This design was run with a modified .lib file in place of the original IHP SG13G2 PDK's. Gate delays, capacitances and power were changed (see the excerpt below), so these are not the results of the original IHP SG13G2. The PDK's .lef, .gds and wire RC files are unchanged.

`config.mk`:
```
export PLATFORM = ihp-sg13g2
export DESIGN_NAME = led_pattern_decoder
export DESIGN_NICKNAME = d
export VERILOG_FILES = /design/src/rtl/led_pattern_pkg.sv /design/src/rtl/led_tick_gen.sv /design/src/rtl/led_pattern_decoder.sv
export SDC_FILE = /design/constraint.sdc
export NUM_CORES = 1
export LEC_CHECK = 0
export ABC_AREA = 1
export CAP_MARGIN = 10
export CORE_MARGIN = 20
export CORE_UTILIZATION = 40
export DETAILED_ROUTE_END_ITERATION = 10
export DONT_BUFFER_PORTS = 1
export LIB_FILES = /design/modified/sg13g2_stdcell_typ_1p20V_25C.lib
export PLACE_DENSITY = 0.56
export SLEW_MARGIN = 20
export SYNTH_ARGS = -nofsm -noshare
export SYNTH_HDL_FRONTEND = slang
export SYNTH_SLANG_ARGS = --single-unit
export TNS_END_PERCENT = 1
```
`constraint.sdc`:
```
create_clock -name clk -period 1.7 [get_ports clk]
set_clock_uncertainty 0.05 [all_clocks]
set_input_delay 0.085 -clock clk [delete_from_list [all_inputs] [get_ports clk]]
set_output_delay 0.085 -clock clk [all_outputs]
set_load 0.01 [all_outputs]
```
`src/rtl/led_pattern_pkg.sv`:
```
// Shared types, defaults and mask helper for the LED pattern decoder.
package led_pattern_pkg;

  typedef enum logic [1:0] {
    MODE_DECODE = 2'd0,
    MODE_BLINK  = 2'd1,
    MODE_CHASE  = 2'd2,
    MODE_BAR    = 2'd3
  } led_mode_t;

  // Enable code that the legacy board decoder responded to.
  localparam logic [2:0] DEFAULT_EN_MATCH = 3'b100;

  // The mask helper works on a fixed wide vector so any select width up
  // to MAX_SEL_W can share it; callers keep the low OUT_W bits.
  localparam int MAX_SEL_W = 9;
  localparam int MAX_OUT_W = 512;

  // Active-low one-hot: bit sel is 0, every other bit is 1.
  function automatic logic [MAX_OUT_W-1:0] onehot_n(input logic [MAX_SEL_W-1:0] sel);
    logic [MAX_OUT_W-1:0] one;
    one = {{(MAX_OUT_W-1){1'b0}}, 1'b1};
    onehot_n = ~(one << sel);
  endfunction

endpackage

```
`src/rtl/led_tick_gen.sv`:
```
// Free-running prescaler producing a one-cycle tick every PRESCALE clocks.
// clr restarts the count; a tick that coincides with clr is suppressed so
// the restart wins over the wrap.
module led_tick_gen #(
  parameter int PRESCALE = 4,
  parameter int PS_W     = $clog2(PRESCALE)
) (
  input  logic clk,
  input  logic rst,
  input  logic clr,
  output logic tick
);

  localparam logic [PS_W-1:0] LAST = PS_W'(PRESCALE - 1);

  logic [PS_W-1:0] ps_cnt;
  logic            wrap;

  // Terminal count of the prescaler.
  always_comb begin
    wrap = (ps_cnt == LAST);
    tick = wrap && !clr;
  end

  // Count 0..PRESCALE-1, wrapping, or restart from 0 on clr.
  always_ff @(posedge clk or posedge rst) begin
    if (rst) begin
      ps_cnt <= '0;
    end else if (clr || wrap) begin
      ps_cnt <= '0;
    end else begin
      ps_cnt <= ps_cnt + PS_W'(1);
    end
  end

endmodule

```
`src/rtl/led_pattern_decoder.sv`:
```
// Active-low LED bank driver: plain decode, blink, chase and bar-graph
// modes selected by mode, gated by an exact enable-code match. All outputs
// are registered; inputs reach led one clock later.
module led_pattern_decoder
  import led_pattern_pkg::*;
#(
  parameter int              SEL_W    = 3,
  parameter int              EN_W     = 3,
  parameter logic [EN_W-1:0] EN_MATCH = EN_W'(DEFAULT_EN_MATCH),
  parameter int              PRESCALE = 4,
  parameter int              PS_W     = $clog2(PRESCALE)
) (
  input  logic                clk,
  input  logic                rst,
  input  logic [EN_W-1:0]     enable,
  input  logic [SEL_W-1:0]    switch,
  input  logic [1:0]          mode,
  input  logic                dir,
  output logic [2**SEL_W-1:0] led
);

  localparam int OUT_W = 2**SEL_W;

  led_mode_t        cur_mode;
  led_mode_t        mode_q;
  logic             mchg;
  logic             en_ok;
  logic             tick;
  logic             phase;
  logic             phase_nxt;
  logic [SEL_W-1:0] pos;
  logic [SEL_W-1:0] pos_nxt;
  logic [OUT_W-1:0] led_nxt;

  logic [MAX_OUT_W-1:0] sw_mask_w;
  logic [MAX_OUT_W-1:0] pos_mask_w;
  logic [OUT_W:0]       bar_one;
  logic [OUT_W:0]       bar_inc;
  logic [OUT_W:0]       bar_mask;
  logic                 unused_bits;

  // Decode the mode input, detect a mode change and the enable match.
  always_comb begin
    cur_mode = led_mode_t'(mode);
    mchg     = (cur_mode != mode_q);
    en_ok    = (enable == EN_MATCH);
  end

  led_tick_gen #(
    .PRESCALE (PRESCALE),
    .PS_W     (PS_W)
  ) u_tick (
    .clk  (clk),
    .rst  (rst),
    .clr  (mchg),
    .tick (tick)
  );

  // Pattern masks: active-low one-hots for switch and pos, and the bar
  // fill (2 << switch) - 1 evaluated one bit wider than the LED bank so
  // switch = OUT_W-1 yields all ones before truncation.
  always_comb begin
    sw_mask_w   = onehot_n(MAX_SEL_W'(switch));
    pos_mask_w  = onehot_n(MAX_SEL_W'(pos));
    bar_one     = {{(OUT_W-1){1'b0}}, 2'b10};
    bar_inc     = {{OUT_W{1'b0}}, 1'b1};
    bar_mask    = (bar_one << switch) - bar_inc;
    unused_bits = &{1'b0, sw_mask_w[MAX_OUT_W-1:OUT_W],
                    pos_mask_w[MAX_OUT_W-1:OUT_W], bar_mask[OUT_W]};
  end

  // Next phase/pos: a mode change reloads them and swallows any tick;
  // otherwise blink toggles phase on tick, and chase steps pos on tick
  // only while enabled (modulo OUT_W via natural SEL_W wrap).
  always_comb begin
    phase_nxt = phase;
    pos_nxt   = pos;
    if (mchg) begin
      phase_nxt = 1'b1;
      pos_nxt   = switch;
    end else begin
      if (cur_mode == MODE_BLINK && tick) begin
        phase_nxt = ~phase;
      end
      if (cur_mode == MODE_CHASE && tick && en_ok) begin
        pos_nxt = dir ? (pos - SEL_W'(1)) : (pos + SEL_W'(1));
      end
    end
  end

  // Next LED drive from the current mode and pre-update phase/pos.
  always_comb begin
    led_nxt = '1;
    if (en_ok) begin
      case (cur_mode)
        MODE_DECODE: led_nxt = sw_mask_w[OUT_W-1:0];
        MODE_BLINK:  led_nxt = phase ? sw_mask_w[OUT_W-1:0] : '1;
        MODE_CHASE:  led_nxt = pos_mask_w[OUT_W-1:0];
        MODE_BAR:    led_nxt = ~bar_mask[OUT_W-1:0];
        default:     led_nxt = '1;
      endcase
    end
  end

  // State and output registers; reset blanks the bank.
  always_ff @(posedge clk or posedge rst) begin
    if (rst) begin
      led    <= '1;
      phase  <= 1'b0;
      pos    <= '0;
      mode_q <= MODE_DECODE;
    end else begin
      led    <= led_nxt;
      phase  <= phase_nxt;
      pos    <= pos_nxt;
      mode_q <= cur_mode;
    end
  end

endmodule

```
`ihp-sg13g2_excerpts/config.mk`:
```
# Excerpt of ihp-sg13g2/config.mk
# A value set with ?= is a default, which the design's own settings replace.
export DONT_USE_CELLS += \
sg13g2_lgcp_1 \
sg13g2_sighold \
sg13g2_slgcp_1 \
sg13g2_dfrbp_2
export MIN_ROUTING_LAYER    ?= Metal2
export MAX_ROUTING_LAYER    ?= Metal5
```
`ihp-sg13g2_excerpts/tech.lef`:
```
# Excerpt of ihp-sg13g2/lef/sg13g2_tech.lef
LAYER Metal2
  TYPE ROUTING ;
  DIRECTION VERTICAL ;
  PITCH 0.48 ;
  WIDTH 0.20 ;
END Metal2
LAYER Metal3
  TYPE ROUTING ;
  DIRECTION HORIZONTAL ;
  PITCH 0.42 ;
  WIDTH 0.20 ;
END Metal3
LAYER Metal4
  TYPE ROUTING ;
  DIRECTION VERTICAL ;
  PITCH 0.48 ;
  WIDTH 0.20 ;
END Metal4
LAYER Metal5
  TYPE ROUTING ;
  DIRECTION HORIZONTAL ;
  PITCH 0.42 ;
  WIDTH 0.20 ;
END Metal5
# Excerpt of ihp-sg13g2/lef/sg13g2_stdcell.lef
SITE CoreSite
  CLASS CORE ;
  SIZE 0.48 BY 3.78 ;
END CoreSite
```
`ihp-sg13g2_excerpts/setRC.tcl`:
```
# Excerpt of ihp-sg13g2/setRC.tcl
# kohm/um and pF/um, for estimates until the routed wires are extracted.
set_layer_rc -layer Metal2 -resistance 2.53519E-03 -capacitance 1.69121E-04
set_layer_rc -layer Metal3 -resistance 1.54329E-03 -capacitance 1.82832E-04
set_layer_rc -layer Metal4 -resistance 6.31424E-04 -capacitance 1.66454E-04
set_layer_rc -layer Metal5 -resistance 6.84051E-04 -capacitance 8.57431E-05
set_wire_rc -signal -resistance 2.07259E-03 -capacitance 1.73072E-04
set_wire_rc -clock -resistance 2.48603E-03 -capacitance 1.44812E-04
```
`ihp-sg13g2_excerpts/modified/cells.lib`:
```
/* modified .lib: these are not the original PDK's values */
/* An excerpt, not the whole library; the values are the modified ones that the flow read. Cells:
   for some kinds of gate, the type with the most instances after synthesis of run 1. It also covers
   part of the worst setup path after layout of run 1. Some of that path's arcs have their delay
   table, with only the index points near the path's slews and loads. The other tables are samples,
   cut to their first index points. Other cells, attributes and tables are omitted. */
/* /design/modified/sg13g2_stdcell_typ_1p20V_25C.lib (modified) */
library (sg13g2_stdcell_typ_1p20V_25C) {
  delay_model : table_lookup;
  capacitive_load_unit (1,pf);
  leakage_power_unit : "1pW";
  time_unit : "1ns";
  voltage_unit : "1V";
  nom_voltage : 1.2;
  power_lut_template (POWER_7x7ds1) {
    variable_1 : input_transition_time;
    variable_2 : total_output_net_capacitance;
  }
  lu_table_template (TIMING_DELAY_7x7ds1) {
    variable_1 : input_net_transition;
    variable_2 : total_output_net_capacitance;
  }
  power_lut_template (passive_POWER_7x1ds1) {
    variable_1 : input_transition_time;
  }
  cell (sg13g2_a21oi_1) {
    area : 9.072;
    cell_leakage_power : 104.174;
    pin (Y) {
      direction : "output";
      function : "!((A1*A2)+B1)";
      timing () {
        related_pin : "A1";
        timing_sense : negative_unate;
        timing_type : combinational;
        cell_rise (TIMING_DELAY_7x7ds1) {
          index_1 ("0.0186, 0.0966");
          index_2 ("0.001, 0.0234");
          values ( \
            "0.0417501, 0.159046", \
            "0.0646565, 0.187934" \
          );
        }
      }
      internal_power () {
        related_pin : "B1";
        rise_power (POWER_7x7ds1) {
          index_1 ("0.0186, 0.0966, 0.174");
          index_2 ("0.001, 0.0234, 0.039");
          values ( \
            "0.00167563, 0.00200996, 0.00197912", \
            "0.00163122, 0.00182401, 0.00185989", \
            "0.00174628, 0.00176681, 0.00181127" \
          );
        }
      }
    }
    pin (A1) {
      direction : "input";
      capacitance : 0.0030742;
      rise_capacitance : 0.00304564;
      fall_capacitance : 0.00310276;
    }
    pin (A2) {
      direction : "input";
      capacitance : 0.00311048;
      rise_capacitance : 0.00315774;
      fall_capacitance : 0.00306322;
    }
    pin (B1) {
      direction : "input";
      capacitance : 0.00293586;
      rise_capacitance : 0.00300778;
      fall_capacitance : 0.00286395;
    }
  }
  cell (sg13g2_and2_1) {
    area : 9.072;
    cell_leakage_power : 79.8138;
    pin (X) {
      direction : "output";
      function : "(A*B)";
      timing () {
        related_pin : "A";
        timing_sense : positive_unate;
        timing_type : combinational;
        cell_rise (TIMING_DELAY_7x7ds1) {
          index_1 ("0.0186, 0.0966");
          index_2 ("0.001, 0.0234, 0.039");
          values ( \
            "0.052375, 0.106715, 0.14124", \
            "0.0778049, 0.132914, 0.167379" \
          );
        }
      }
    }
    pin (A) {
      direction : "input";
      capacitance : 0.00249171;
      rise_capacitance : 0.00249348;
      fall_capacitance : 0.00248993;
    }
    pin (B) {
      direction : "input";
      capacitance : 0.0024854;
      rise_capacitance : 0.00253771;
      fall_capacitance : 0.00243309;
    }
  }
  cell (sg13g2_dfrbpq_1) {
    area : 48.9888;
    cell_leakage_power : 382.887;
    pin (Q) {
      direction : "output";
      function : "IQ";
      timing () {
        related_pin : "CLK";
        timing_sense : non_unate;
        timing_type : rising_edge;
        cell_rise (TIMING_DELAY_7x7ds1) {
          index_1 ("0.0186, 0.0966");
          index_2 ("0.001, 0.0234, 0.039");
          values ( \
            "0.176633, 0.250358, 0.299305", \
            "0.219088, 0.293463, 0.342541" \
          );
        }
      }
    }
    pin (CLK) {
      direction : "input";
      capacitance : 0.00227114;
      rise_capacitance : 0.00243487;
      fall_capacitance : 0.00208012;
      internal_power () {
        rise_power (passive_POWER_7x1ds1) {
          index_1 ("0.0186, 0.0966");
          values ( \
            "0.00872697, 0.0084218" \
          );
        }
      }
    }
    pin (D) {
      direction : "input";
      capacitance : 0.00116409;
      rise_capacitance : 0.00115581;
      fall_capacitance : 0.00117237;
    }
    pin (RESET_B) {
      direction : "input";
      capacitance : 0.00417106;
      rise_capacitance : 0.0041792;
      fall_capacitance : 0.00416427;
    }
    ff (IQ,IQN) {
      clear : "RESET_B'";
      clocked_on : "CLK";
      next_state : "D";
    }
  }
  cell (sg13g2_dlygate4sd3_1) {
    area : 16.3296;
    pin (X) {
      direction : "output";
      function : "A";
      timing () {
        related_pin : "A";
        timing_sense : positive_unate;
        timing_type : combinational;
        cell_rise (TIMING_DELAY_7x7ds1) {
          index_1 ("0.0186, 0.0966");
          index_2 ("0.039, 0.0648");
          values ( \
            "0.528612, 0.610522", \
            "0.574461, 0.65654" \
          );
        }
      }
    }
    pin (A) {
      direction : "input";
      capacitance : 0.0015468;
      rise_capacitance : 0.00152765;
      fall_capacitance : 0.00156596;
    }
  }
  cell (sg13g2_inv_1) {
    area : 5.4432;
    cell_leakage_power : 51.6626;
    pin (Y) {
      direction : "output";
      function : "!(A)";
      internal_power () {
        related_pin : "A";
        rise_power (POWER_7x7ds1) {
          index_1 ("0.0186, 0.0966, 0.174");
          index_2 ("0.001, 0.0234, 0.039");
          values ( \
            "0.00112359, 0.00144487, 0.00144045", \
            "0.00112326, 0.00126603, 0.00132276", \
            "0.00125904, 0.00122481, 0.00125908" \
          );
        }
      }
    }
    pin (A) {
      direction : "input";
      capacitance : 0.00203589;
      rise_capacitance : 0.00207263;
      fall_capacitance : 0.00199915;
    }
  }
  cell (sg13g2_inv_8) {
    area : 18.144;
    pin (Y) {
      direction : "output";
      function : "!(A)";
      timing () {
        related_pin : "A";
        timing_sense : negative_unate;
        timing_type : combinational;
        cell_fall (TIMING_DELAY_7x7ds1) {
          index_1 ("0.174, 0.3294");
          index_2 ("0.001, 0.1872");
          values ( \
            "0.0309758, 0.121466", \
            "0.0385772, 0.16209" \
          );
        }
      }
    }
    pin (A) {
      direction : "input";
      capacitance : 0.01594;
      rise_capacitance : 0.016225;
      fall_capacitance : 0.015655;
    }
  }
  cell (sg13g2_nand2_1) {
    area : 7.2576;
    cell_leakage_power : 55.247;
    pin (Y) {
      direction : "output";
      function : "!(A*B)";
      timing () {
        related_pin : "A";
        timing_sense : negative_unate;
        timing_type : combinational;
        cell_fall (TIMING_DELAY_7x7ds1) {
          index_1 ("0.0186, 0.0966, 0.174");
          index_2 ("0.001, 0.0234");
          values ( \
            "0.0382896, 0.15766", \
            "0.0672226, 0.210311", \
            "0.0835313, 0.255521" \
          );
        }
      }
    }
    pin (A) {
      direction : "input";
      capacitance : 0.00259734;
      rise_capacitance : 0.00263488;
      fall_capacitance : 0.0025598;
    }
    pin (B) {
      direction : "input";
      capacitance : 0.00268031;
      rise_capacitance : 0.00278643;
      fall_capacitance : 0.00257418;
    }
  }
  cell (sg13g2_nor2_1) {
    area : 7.2576;
    cell_leakage_power : 43.9495;
    pin (Y) {
      direction : "output";
      function : "!(A+B)";
    }
    pin (A) {
      direction : "input";
      capacitance : 0.00246295;
      rise_capacitance : 0.00243987;
      fall_capacitance : 0.00248604;
    }
    pin (B) {
      direction : "input";
      capacitance : 0.00236444;
      rise_capacitance : 0.00242414;
      fall_capacitance : 0.00230473;
    }
  }
  cell (sg13g2_nor2_2) {
    area : 10.8864;
    pin (Y) {
      direction : "output";
      function : "!(A+B)";
      timing () {
        related_pin : "B";
        timing_sense : negative_unate;
        timing_type : combinational;
        cell_rise (TIMING_DELAY_7x7ds1) {
          index_1 ("0.0186, 0.0966");
          index_2 ("0.001, 0.0234");
          values ( \
            "0.0388261, 0.124146", \
            "0.0644811, 0.166552" \
          );
        }
      }
    }
    pin (A) {
      direction : "input";
      capacitance : 0.00470069;
      rise_capacitance : 0.00466366;
      fall_capacitance : 0.00473772;
    }
    pin (B) {
      direction : "input";
      capacitance : 0.0045395;
      rise_capacitance : 0.00465841;
      fall_capacitance : 0.00442058;
    }
  }
  cell (sg13g2_o21ai_1) {
    area : 9.072;
    cell_leakage_power : 55.7216;
    pin (Y) {
      direction : "output";
      function : "!((A1+A2)*B1)";
      timing () {
        related_pin : "A1";
        timing_sense : negative_unate;
        timing_type : combinational;
        cell_rise (TIMING_DELAY_7x7ds1) {
          index_1 ("0.0186, 0.0966");
          index_2 ("0.001, 0.0234, 0.039");
          values ( \
            "0.0748625, 0.250462, 0.370702", \
            "0.10679, 0.286756, 0.407313" \
          );
        }
      }
    }
    pin (A1) {
      direction : "input";
      capacitance : 0.00273096;
      rise_capacitance : 0.00280599;
      fall_capacitance : 0.00265593;
    }
    pin (A2) {
      direction : "input";
      capacitance : 0.00270589;
      rise_capacitance : 0.00285731;
      fall_capacitance : 0.00255446;
    }
    pin (B1) {
      direction : "input";
      capacitance : 0.0025998;
      rise_capacitance : 0.00267269;
      fall_capacitance : 0.00252691;
    }
  }
}
```
Results with the modified .lib:
* Word-level counts from Yosys, hierarchy flattened *
Index checks and enable logic that the tools add are counted.

storage, ports and cells
  register bits after elaboration = 16
  bits in latches = 0
  RAM bits = 0
  memory bits (read-only) = 0
  bits of input ports = 11
  output and inout bits = 8
  word-level logic and storage cells = 40
  memories = 0

operators by class
  add/subtract/negate cells = 4
  $mul = 0
  div/mod/pow operators = 0
  $lt $le $gt $ge = 0
  equal/unequal tests = 6
  shift operators = 3
  mux-type cells = 9
  bitwise logic cells = 4
  reductions and logical operators = 9

operators by type and width
  operator                                                            count
  8-bit one-hot mux with 4 select lines                               1
  8-bit inverter                                                      3
  8-bit two-way mux                                                   2
  1-bit by 3-bit left shift with 8-bit output, first input constant   2
  3-bit two-way mux                                                   3
  2-bit by 3-bit left shift with 8-bit output, first input constant   1
  8-bit by 1-bit subtractor with 8-bit output, second input constant  1
  2-bit == test, second input constant                                3
  1-bit logical AND                                                   4
  2-bit nonzero test                                                  2
  3-bit by 1-bit adder with 3-bit output, second input constant       1
  3-bit == test, second input constant                                1
  3-bit by 1-bit subtractor with 3-bit output, second input constant  1
  2-bit by 1-bit adder with 2-bit output, second input constant       1
  2-bit by 1-bit == test with 1-bit output, second input constant     1
  2-bit logical NOT                                                   1
  1-bit two-way mux                                                   2
  2-bit two-way mux                                                   1
  2-bit inequality test                                               1
  1-bit logical NOT                                                   1
  1-bit logical OR                                                    1
  1-bit inverter                                                      1

* Longest topological paths before layout *
Gate-level depths: netlist of run 1.

  depth after elaboration = 7
  mapped depth = 8
  gate-level depth less buffers = 8

* By module *
Synthesis of run 1 repeated with hierarchy kept, for this count alone.

second synthesis, totals
  cell total of the unflattened synthesis = 133
  area, all modules = 1794.4 µm²

modules (own cells, without submodules)
  module               times used  cells an instance  area each (µm²)  sequential area each (µm²)
  led_pattern_decoder  1           123                1611.1           685.8
  led_tick_gen         1           10                 183.3            98.0

* Worst setup path before layout of run 1 *
Ideal clock, no wire load.

  kind = register -> register
  start = register pos[0]
  end = register pos[1]
  library setup time = 0.134 ns
  arrival time = 0.624 ns
  data required time = 1.516 ns
  setup slack = 0.892 ns
  stages on the path, launching flop included = 7
  buffers on the path = 0
  clock period less this slack = 0.808 ns
  cells stage by stage = dfrbpq_1 -> inv_1 -> nor2_1 -> nor3_1 -> nor2_1 -> nand2_1 -> nand2_1

between the ends
  longest elaborated chain between the ends = 4
  elaborated cells between the ends (all ways) = 5
  those cells by class = add/sub: 2; mux: 3

RTL lines
  element                                                                                                line                        text
  start: declaration                                                                                     led_pattern_decoder.sv:31   logic [SEL_W-1:0] pos;
  start signal: assignment                                                                               led_pattern_decoder.sv:115  pos <= pos_nxt;
  3-bit by 1-bit adder with 3-bit output or 3-bit by 1-bit subtractor with 3-bit output (tied branches)  led_pattern_decoder.sv:86   pos_nxt = dir ? (pos - SEL_W'(1)) : (pos + SEL_W'(1));
  3-bit two-way mux *                                                                                    led_pattern_decoder.sv:86
  3-bit two-way mux *                                                                                    led_pattern_decoder.sv:85   if (cur_mode == MODE_CHASE && tick && en_ok) begin
  3-bit two-way mux *                                                                                    led_pattern_decoder.sv:78   if (mchg) begin

Every way passes the cells marked *; elsewhere a longest branch is shown, timed or not. The select of a mux whose other input is x is not followed.
A chain may end at the register's enable or synchronous reset.

* Worst setup path after layout of run 1 *
  start = input port mode[1]
  end = register pos[1]

between the ends
  longest elaborated chain between the ends = 6
  elaborated cells between the ends (all ways) = 8
  those cells by class = eq/ne: 2; mux: 1; reduce/logical: 5

RTL lines
  element                         line                       text
  start: declaration              led_pattern_decoder.sv:17  input logic [1:0] mode,
  2-bit inequality test           led_pattern_decoder.sv:45  mchg = (cur_mode != mode_q);
  1-bit logical NOT               led_tick_gen.sv:22         tick = wrap && !clr;
  1-bit logical AND               led_tick_gen.sv:22
  1-bit logical AND (2 in a row)  led_pattern_decoder.sv:85
  2-bit nonzero test (no line)    -

Parallel ways exist; a longest one is shown, timed or not.

* The excerpt's cells in the synthesized netlist of run 1 *
instances and area
  cell                          count  area of all instances (µm²)
  inv_1                         26     141.5
  a21oi_1                       21     190.5
  nor2_1                        17     123.4
  dfrbpq_1                      16     783.8
  nand2_1                       15     108.9
  nor2_2                        3      32.7
  and2_1                        3      27.2
  inv_8                         1      18.1
  o21ai_1                       1      9.1
  types not in the excerpt (8)  26     248.5
  total                         129    1683.7

* Worst setup path after layout of run 1, arc by arc *
Loads are pin plus wire capacitance. Wire resistance can move a delay away from a plain table lookup.

start of the path
  kind = input -> register
  arrival at the input port = 0.0850 ns

arcs
  cell           timing arc  edge in and out  input wire delay (ns)  input transition (ns)  load (pF)  arc delay (ns)
  dlygate4sd3_1  A to X      rise to rise     0.0002                 0.0004                 0.0438     0.5326
  inv_8          A to Y      rise to fall     0.0005                 0.2130                 0.0280     0.0472
  nor2_2         B to Y      fall to rise     0.0001                 0.0348                 0.0178     0.1108
  nand2_2        A to Y      rise to fall     0.0001                 0.1126                 0.0090     0.0927
  nor2_2         B to Y      fall to rise     0.0001                 0.0673                 0.0102     0.0942
  nor2_1         A to Y      rise to fall     0.0001                 0.0812                 0.0077     0.0830
  a21oi_1        A1 to Y     fall to rise     0.0001                 0.0554                 0.0043     0.0703
  nand2_1        A to Y      rise to fall     0.0000                 0.0584                 0.0016     0.0566

end of the path
  arrival time = 1.1736 ns
  data required time = 1.7413 ns
  setup slack = 0.5678 ns

Results with the modified .lib:
==> flow_summary.json, run 1 <==
{
  "tritoncts": "built",
  "start_util": 0.4328,
  "cp.arrival_ns": 1.17,
  "clock_tree.root_cell": "buf_2",
  "syn_area_per_cell_um2": 13.05,
  "clockBufferDepth": 2,
  "synth_cell_types": 17,
  "grt_overflow": 0,
  "rows": 16,
  "leakagePower_nw": 109.2,
  "vias": 813,
  "ir_drop_mv": 1.951,
  "hold_viol_final": 0,
  "avgRoutedWirePerCell_um": 21.57,
  "grt_max_degree": 9,
  "synthFlopType": "dfrbpq_1",
  "setup_slack_ns": 0.5678,
  "rsz0062_at_grt": "false",
  "synth.cell_area_um2": 1684,
  "fin_crit_sh": 0.6660,
  "n_fill_cell": 237,
  "fmax_mhz": 883.2,
  "diodes": 0,
  "synth_top_area_share": 0.4655,
  "die_h_um": 104.9,
  "die-area_um2": 11000,
  "synth_mux_area_frac": 0,
  "synth_seq_cells": 16,
  "nets": 155,
  "start_kind": "primary input",
  "clkTransAtPathRegs_ns": 0.06,
  "yosysWarnings": 1,
  "io-pin-count": 19,
  "drt_iter0_drc": 85,
  "io_buffers": 0,
  "synth_compound_area_frac": 0.1314,
  "dr.pass1.iters": 4,
  "place_congestion": 0.5136,
  "dp_slack_ns": 0.7272,
  "hold_class": "primary input to register",
  "fin_tns_setup_ns": 0,
  "p_per_area_nw_per_um2": 338.5,
  "drive_gt1_frac": 0.09859,
  "fp.coreArea_um2": 3890,
  "cts_buffers": 5,
  "grt.total_usage": 0.04490,
  "yosys.area.top_type": "dfrbpq_1",
  "worstMarginPinSlew_ns": 0.2156,
  "slew-limit-headroom": 0.9140,
  "wl_metal2_mm": 1.581,
  "crit_path_end_kind": "register",
  "dr_wl_metal4_um": 36,
  "status": "finished clean",
  "fanout_violations": 0,
  "htreeDepth": 2,
  "drc_errors": 0,
  "cap_violations": 0,
  "top_layer_used": "Metal4",
  "fin_crit_ns": 1.132,
  "drt-total-wl_mm": 3.063,
  "viasPerCell": 5.725,
  "taps": 0,
  "setup_violations": 0,
  "synth_top_cells_by_area": "dfrbpq_1, a21oi_1, inv_1",
  "grt_pass1_wl_mm": 5.234,
  "clk_latency_ns": 0.22,
  "antenna_found_initial": 0,
  "syn_inst": 129,
  "synth-simple-area-share": 0.2996,
  "metal3_length_mm": 1.446,
  "crit_type": "primary input to register",
  "clock-sinks": 16,
  "grt_pass1_vias": 829,
  "report.final.slew_viol_count": 0,
  "crit_required_ns": 1.74,
  "synth_common_cells": "inv_1, a21oi_1, nor2_1",
  "syn_nets": 140,
  "hpwlAfterDp_mm": 2.355,
  "ys_seq_area_frac": 0.4655,
  "synth_comb_area_leader": "simple AND/OR/NAND/NOR gates",
  "fp.dieW_um": 104.9,
  "synth-xor-area-share": 0,
  "area_delta_synth_final_pct": 9.375,
  "antenna_left": 0,
  "path_max_fanout": 7,
  "yosysMostFrequentCell": "inv_1"
}
[path summary, 6_finish.rpt]
check | start | endpoint | slack, ns | depth (start not counted)
max reg2reg | pos[1]$_DFFE_PP0P_ | led[2]$_DFF_PP1_ | 0.71 | 4
max in group asynchronous | rst | led[0]$_DFF_PP1_ | 0.90 | 3
min in group asynchronous | rst | pos[2]$_DFFE_PP0P_ | 0.39 | 2
min | mode[0] | led[7]$_DFF_PP1_ | 0.002 | 3
max | mode[1] | pos[1]$_DFFE_PP0P_ | 0.57 | 8
min reg2reg | u_tick.ps_cnt[0]$_DFF_PP0_ | u_tick.ps_cnt[0]$_DFF_PP0_ | 0.25 | 1
[metrics by stage]
step            power, W  instance area, µm²  utilization  hold WS [ns]  instances
4_1_cts        0.0006268                1842       0.4734      0.002005        142
2_1_floorplan  0.0004646                1684            -       0.07142        129
5_1_grt        0.0006525                1842       0.4734       0.01378        142
6_report       0.0006234                1842       0.4734      0.002004        142
3_5_place_dp   0.0004808                1698       0.4366       0.07338        131
3_3_place_gp   0.0004797                1698       0.4366       0.07355        131
[sequential cells by signal (all words and copies together), names as in the netlist]
signal	flops
u_tick.ps_cnt	2
mode_q	2
led	8
pos	3
phase	1
[timing repair]
action	CTS	global route
setup buffers	0	0
gates resized for setup	0	0
hold endpoints to repair	12	0
hold buffers	6	0
[report_power, final]
part           switching [W]  internal (W)   total, W
logic              0.0000441     0.0000245  0.0000686
clock network      0.0000799     0.0000579   0.000138
registers         0.00000778      0.000409   0.000417
[worst max-delay path, stage by stage]
cell and delay (ns):
dlygate4sd3_1 0.53, inv_8 0.05, nor2_2 0.11, nand2_2 0.09, nor2_2 0.09, nor2_1 0.08
a21oi_1 0.07, nand2_1 0.06
[area by class of cell]
type / instances / area, µm² / share of cell area
clock buffer: 5 / 45.36 / 0.02463
inverter: 29 / 174.2 / 0.09458
multi-input combinational: 84 / 725.8 / 0.3941
sequential: 16 / 783.8 / 0.4256
timing repair buffer: 8 / 112.5 / 0.06108
[cells by family (layout without fill, tap and decap cells)]
kind of cell	Yosys count	in the layout
AOI/OAI and AO/OA	24	24
buffers and inverters	29	42
DFF	16	16
and+or+nand+nor	60	60
[layer usage]
layer / global-route usage / vias to the layer above
Metal3: 0.07369 / 10
Metal2: 0.1107 / 357
Metal4: 0 / 0
Metal5: 0 / -
Metal1: - / 446
[layout by cell type (no fill, tap or decap), types with 3 or more instances in the layout]
cell | netlist | layout
nor3_1 | 10 | 10
nand3_1 | 5 | 5
nor2_2 | 3 | 3
inv_1 | 26 | 26
nor2_1 | 17 | 17
buf_2 | 0 | 5
and2_1 | 3 | 3
nand2_1 | 15 | 15
a21oi_1 | 21 | 21
nand2_2 | 3 | 3
dfrbpq_1 | 16 | 16
dlygate4sd3_1 | 0 | 6
Power figures use the tool's default switching activity.
==> run 2, diff against run 1 <==
- PLACE_DENSITY: 0.56 -> 0.58
- clock period: 1.7 -> 0.9 ns (I/O delays scaled with it)
Results with the modified .lib:
==> run 2 against run 1 <==
Against the previous run: largest power group unchanged; global-route usage is 0.067 points higher; register-to-register slack worse by 0.71 ns; die area stayed put; core utilization is 6.1 points higher; the run now ends with negative setup slack unresolved; sequential power is 89% higher; critical endpoint is now pos[2]$_DFFE_PP0P_; sequential share of layout area is 4.7 points lower; worst setup slack worse by 0.57 ns; total power is 95% higher; clock-buffer cell count stayed put; critical path depth stayed put; combinational power grew to 2.6 times the previous value; cell area is 13% higher.
==> flow_summary.json, run 2 (synthesized netlist as in run 1, its figures left out) <==
{
  "slew-limit-headroom": 0.9106,
  "largestRegisters": "led: 8 flops, pos: 3 flops",
  "drt_iter0_drc": 54,
  "fin_tns_setup_ns": -0.001978,
  "fp.coreArea_um2": 3890,
  "start_util": 0.4328,
  "start_kind": "register",
  "crit_required_ns": 0.93,
  "viasPerCell": 5.735,
  "hold_path.startpoint": "enable[2]",
  "status": "finished with violations",
  "path_max_fanout": 5,
  "htreeDepth": 2,
  "largest_reg_flops": 8,
  "fanout_violations": 0,
  "fp.dieW_um": 104.9,
  "antenna_left": 0,
  "dp_slack_ns": -0.02758,
  "clock_tree.root_cell": "buf_2",
  "taps": 0,
  "grt.total_usage": 0.04557,
  "antenna_found_initial": 0,
  "layout.cells.most_common": "inv_1",
  "setup_violations": 1,
  "stdcell_count": 155,
  "worstReg2RegStart": "pos[0]$_DFFE_PP0P_",
  "avgRoutedWirePerCell_um": 21.11,
  "report.final.slew_viol_count": 0,
  "tritoncts": "built",
  "grt_pass1_wl_mm": 5.306,
  "fin_crit_sh": 1.002,
  "leakagePower_nw": 98.65,
  "vias": 889,
  "io-pin-count": 19,
  "dr.pass1.iters": 4,
  "clk_latency_ns": 0.21,
  "top_register": "led",
  "fin_crit_ns": 0.9020,
  "worstMarginPinSlew_ns": 0.2242,
  "cp-startpoint": "pos[0]$_DFFE_PP0P_",
  "hpwlAfterDp_mm": 2.382,
  "place_congestion": 0.5158,
  "die-area_um2": 11000,
  "cap_violations": 0,
  "rows": 16,
  "crit_type": "register to register",
  "cp.arrival_ns": 0.93,
  "regArea_um2": 787.5,
  "finalPower_w": 0.001217,
  "post-place-cells": 137,
  "final_cell_mix": "inv_1, a21oi_1, dfrbpq_1, nand2_1, nor2_2",
  "grt_overflow": 0,
  "die_h_um": 104.9,
  "diodes": 0,
  "p_per_area_nw_per_um2": 585.1,
  "n_fill_cell": 226,
  "io_buffers": 0,
  "hold_class": "primary input to register",
  "rsz0062_at_grt": "true",
  "drc_errors": 0,
  "clkTransAtPathRegs_ns": 0.06,
  "crit_path_end_kind": "register",
  "fmax_mhz": 1109,
  "hold_viol_final": 0,
  "grt_max_degree": 9,
  "clockBufferDepth": 2,
  "nets": 168,
  "clock-sinks": 16,
  "drive_gt1_frac": 0.2387,
  "cts_buffers": 5,
  "ir_drop_mv": 3.921,
  "setup_slack_ns": -0.001978,
  "area_delta_synth_final_pct": 23.49,
  "multiInputGateArea_um2": 816.5,
  "drt-total-wl_mm": 3.272,
  "violations": "negative setup slack",
  "grt_pass1_vias": 888
}
==> run 2: worst paths after layout <==
check	end	slack [ns]	cells after the start
max reg2reg	pos[2]$_DFFE_PP0P_	-0.002	8
max	pos[2]$_DFFE_PP0P_	-0.002	8
min	led[7]$_DFF_PP1_	0.04	4
min in group asynchronous	pos[0]$_DFFE_PP0P_	0.35	2
max in group asynchronous	led[4]$_DFF_PP1_	0.14	3
min reg2reg	u_tick.ps_cnt[0]$_DFF_PP0_	0.26	1
==> run 2: metal layers <==
layer,track usage,wire (µm),vias up
Metal3,0.07236,1378,20
Metal1,-,-,477
Metal2,0.1157,1795,392
Metal5,0,0,-
Metal4,0,97,0
==> run 2: per-stage QoR <==
step	utilization	hold slack, ns	area (µm²)
global placement	0.4478	0.03340	1742
finish	0.5345	0.04096	2079
detailed placement	0.4478	0.03322	1742
CTS	0.5065	0.006955	1970
global route	0.5345	0.02743	2079
floorplan	-	0.03142	1684
==> run 2: timing repair <==
item | 4_1_cts | 5_1_grt
resized for setup | 1 | 24
endpoints found under the setup margin | 3 | 13
setup buffers | 0 | 2
hold buffers | 11 | 0
hold endpoints to repair | 15 | 0
pin swaps | 0 | 7
==> run 2: worst max-delay path, stage by stage, from the launching register on <==
cell and delay (ns):
dfrbpq_2 0.23, inv_1 0.06, buf_2 0.10, a21oi_2 0.06
inv_1 0.03, a21oi_1 0.05, nor2_1 0.08, nand2_1 0.07
nand2_1 0.05
==> run 2: where the power goes <==
part / internal [W] / switching [W]
Combinational: 0.0000738 / 0.000104
Sequential: 0.000776 / 0.0000129
Clock: 0.000109 / 0.000141
Total: 0.000959 / 0.000258
==> run 2: layout make-up <==
| type | instances | area share |
|---|---|---|
| clock buffers | 5 | 0.02182 |
| inverters | 29 | 0.08551 |
| multi-input cells | 84 | 0.3927 |
| flip-flops and latches | 16 | 0.3787 |
| repair buffers | 21 | 0.1213 |
==> run 3, diff against run 2 <==
- clock period: 0.9 -> 0.8 ns (I/O delays scaled with it)
Results with the modified .lib:
==> run 3 against run 2 <==
Against the previous run: the flow still finishes with violations (negative setup slack); wire length is 12% higher; fmax is 2.7% lower; die area stayed put; critical endpoint is now pos[1]$_DFFE_PP0P_.
==> flow_summary.json, run 3 (synthesized netlist as in run 1, its figures left out) <==
{
  "grt_pass1_wl_mm": 5.954,
  "setup_slack_ns": -0.1266,
  "power_frac_comb": 0.174,
  "worstMarginPinSlew_ns": 0.1751,
  "slew-limit-headroom": 0.9302,
  "drt-total-wl_mm": 3.658,
  "sw_frac_of_total": 0.2188,
  "fp.dieW_um": 104.9,
  "clockBufferDepth": 2,
  "start_util": 0.4328,
  "die-area_um2": 11000,
  "p_seq_frac": 0.627,
  "fin_crit_sh": 1.158,
  "ir_drop_mv": 3.704,
  "p_sw_w": 0.0003106,
  "rsz0062_at_grt": "true",
  "top_register": "led",
  "largestRegisters": "led: 8 flops, pos: 3 flops",
  "taps": 0,
  "fmax_mhz": 1079,
  "hpwlAfterDp_mm": 2.527,
  "hold_depth": 3,
  "drt_iter0_drc": 90,
  "fp.coreArea_um2": 3890,
  "vias": 973,
  "violations": "negative setup slack",
  "antenna_left": 0,
  "rows": 16,
  "finalPower_w": 0.001419,
  "cts_buffers": 5,
  "cap_violations": 0,
  "drc_errors": 0,
  "hold_viol_final": 0,
  "antenna_found_initial": 0,
  "cp.arrival_ns": 0.96,
  "leakagePower_nw": 93.16,
  "crit_required_ns": 0.84,
  "layout.cells.most_common": "inv_1",
  "crit_type": "register to register",
  "clock_tree.root_cell": "buf_2",
  "min_to": "led[2]$_DFF_PP1_",
  "slowest_stage": "dfrbpq_2",
  "reg2reg_depth": 6,
  "clkTransAtPathRegs_ns": 0.06,
  "final_cell_mix": "inv_1, a21oi_1, dlygate4sd3_1, buf_1",
  "clock-sinks": 16,
  "clk_latency_ns": 0.21,
  "crit_path_end_kind": "register",
  "largest_reg_flops": 8,
  "area_delta_synth_final_pct": 34.27,
  "p_int_w": 0.001109,
  "grt_overflow": 0,
  "tritoncts": "built",
  "power_frac_clock": 0.199,
  "nets": 178,
  "r2r-end": "pos[1]$_DFFE_PP0P_",
  "cp.depth": 6,
  "post-place-cells": 142,
  "p_per_area_nw_per_um2": 627.8,
  "status": "finished with violations",
  "fin_tns_setup_ns": -0.9658,
  "io_buffers": 0,
  "dr.pass1.iters": 4,
  "grt.total_usage": 0.05126,
  "viasPerCell": 5.897,
  "crit_path_max_incr_delay_ns": 0.24,
  "grt_pass1_vias": 937,
  "drive_gt1_frac": 0.3152,
  "place_congestion": 0.5162,
  "hold_class": "primary input to register",
  "fin_crit_ns": 0.9266,
  "grt_max_degree": 9,
  "stdcell_count": 165,
  "diodes": 0,
  "path_max_fanout": 4,
  "hold_path.startpoint": "switch[0]",
  "htreeDepth": 2,
  "io-pin-count": 19,
  "start_kind": "register",
  "report.final.slew_viol_count": 0,
  "path_cells": "buf_8 > nor2_2 > nor3_2 > nor2_2 > nand2_1 > nand2_1",
  "avgRoutedWirePerCell_um": 22.17,
  "critical-path-top-delay-family": "simple AND/OR/NAND/NOR gates",
  "fanout_violations": 0,
  "setup_violations": 14,
  "die_h_um": 104.9,
  "worstReg2RegStart": "pos[1]$_DFFE_PP0P_",
  "cp_num_buf_inv": 1,
  "rrSetupSlack_ns": -0.13
}
==> run 3: cell types whose count changed in the layout (fill, tap and decap cells not counted), moves of 3 or more <==
| cell | before | now |
|---|---|---|
| nor3_1 | 7 | 4 |
| a21oi_1 | 19 | 15 |
| dlygate4sd3_1 | 9 | 14 |
| dfrbpq_1 | 14 | 11 |
| nor3_2 | 3 | 6 |
| a21oi_2 | 2 | 6 |
| dfrbpq_2 | 2 | 5 |
| buf_1 | 8 | 12 |
==> run 3: per-stage QoR <==
step	worst slack (ns)	area, µm²	hold WS [ns]	util
4_1_cts	-0.07999	2157	-0.1060	0.5546
5_1_grt	-0.1778	2261	0.002971	0.5812
2_1_floorplan	-0.007676	1684	0.02642	-
3_5_place_dp	-0.1441	1784	0.02907	0.4585
6_report	-0.1266	2261	0.002728	0.5812
3_3_place_gp	-0.1343	1784	0.02902	0.4585
==> run 3: worst min-delay path, delay by kind of cell <==
| kind | cells | cell delay [ns] |
|---|---|---|
| AO/OA/AOI/OAI | 1 | 0.07 |
| AND/OR/NAND/NOR | 2 | 0.11 |
==> run 3: per-layer routing <==
metal | vias to the layer above | wire length, µm | GRT usage
Metal5 | - | 0 | 0
Metal2 | 442 | 1991 | 0.1441
Metal1 | 494 | - | -
Metal4 | 0 | 185 | 0
Metal3 | 37 | 1481 | 0.07102
==> run 3: how the worst max path moves through the flow <==
stage | endpoint | from
2_1_floorplan | pos[1]$_DFFE_PP0P_ | pos[0]$_DFFE_PP0P_
3_3_place_gp | led[1]$_DFF_PP1_ | pos[0]$_DFFE_PP0P_
3_5_place_dp | led[1]$_DFF_PP1_ | pos[0]$_DFFE_PP0P_
4_1_cts | pos[1]$_DFFE_PP0P_ | pos[0]$_DFFE_PP0P_
5_1_grt | pos[1]$_DFFE_PP0P_ | pos[1]$_DFFE_PP0P_
6_report | pos[1]$_DFFE_PP0P_ | pos[1]$_DFFE_PP0P_
==> run 3: what timing repair did <==
action | 4_1_cts | 5_1_grt
hold buffers | 13 | 1
setup buffers | 1 | 3
setup endpoints to repair | 14 | 14
hold endpoints to repair | 15 | 1
pin swaps | 8 | 8
resized for setup | 22 | 15
==> run 3: layout make-up <==
class	count	area, µm²
multi-input combinational	84	863.7
clock buffer	5	45.36
timing repair buffer	31	375.6
inverter	29	183.3
fill	213	1629
sequential	16	792.9
==> run 3: power groups by stage <==
stage	Combinational, W	Clock, W	Sequential [W]
after floorplan	0.0000940	0	0.000893
after global placement	0.000146	0	0.000892
after detailed placement	0.000150	0	0.000892
after CTS	0.000215	0.000291	0.000884
after global routing	0.000274	0.000318	0.000891
final	0.000247	0.000282	0.000890
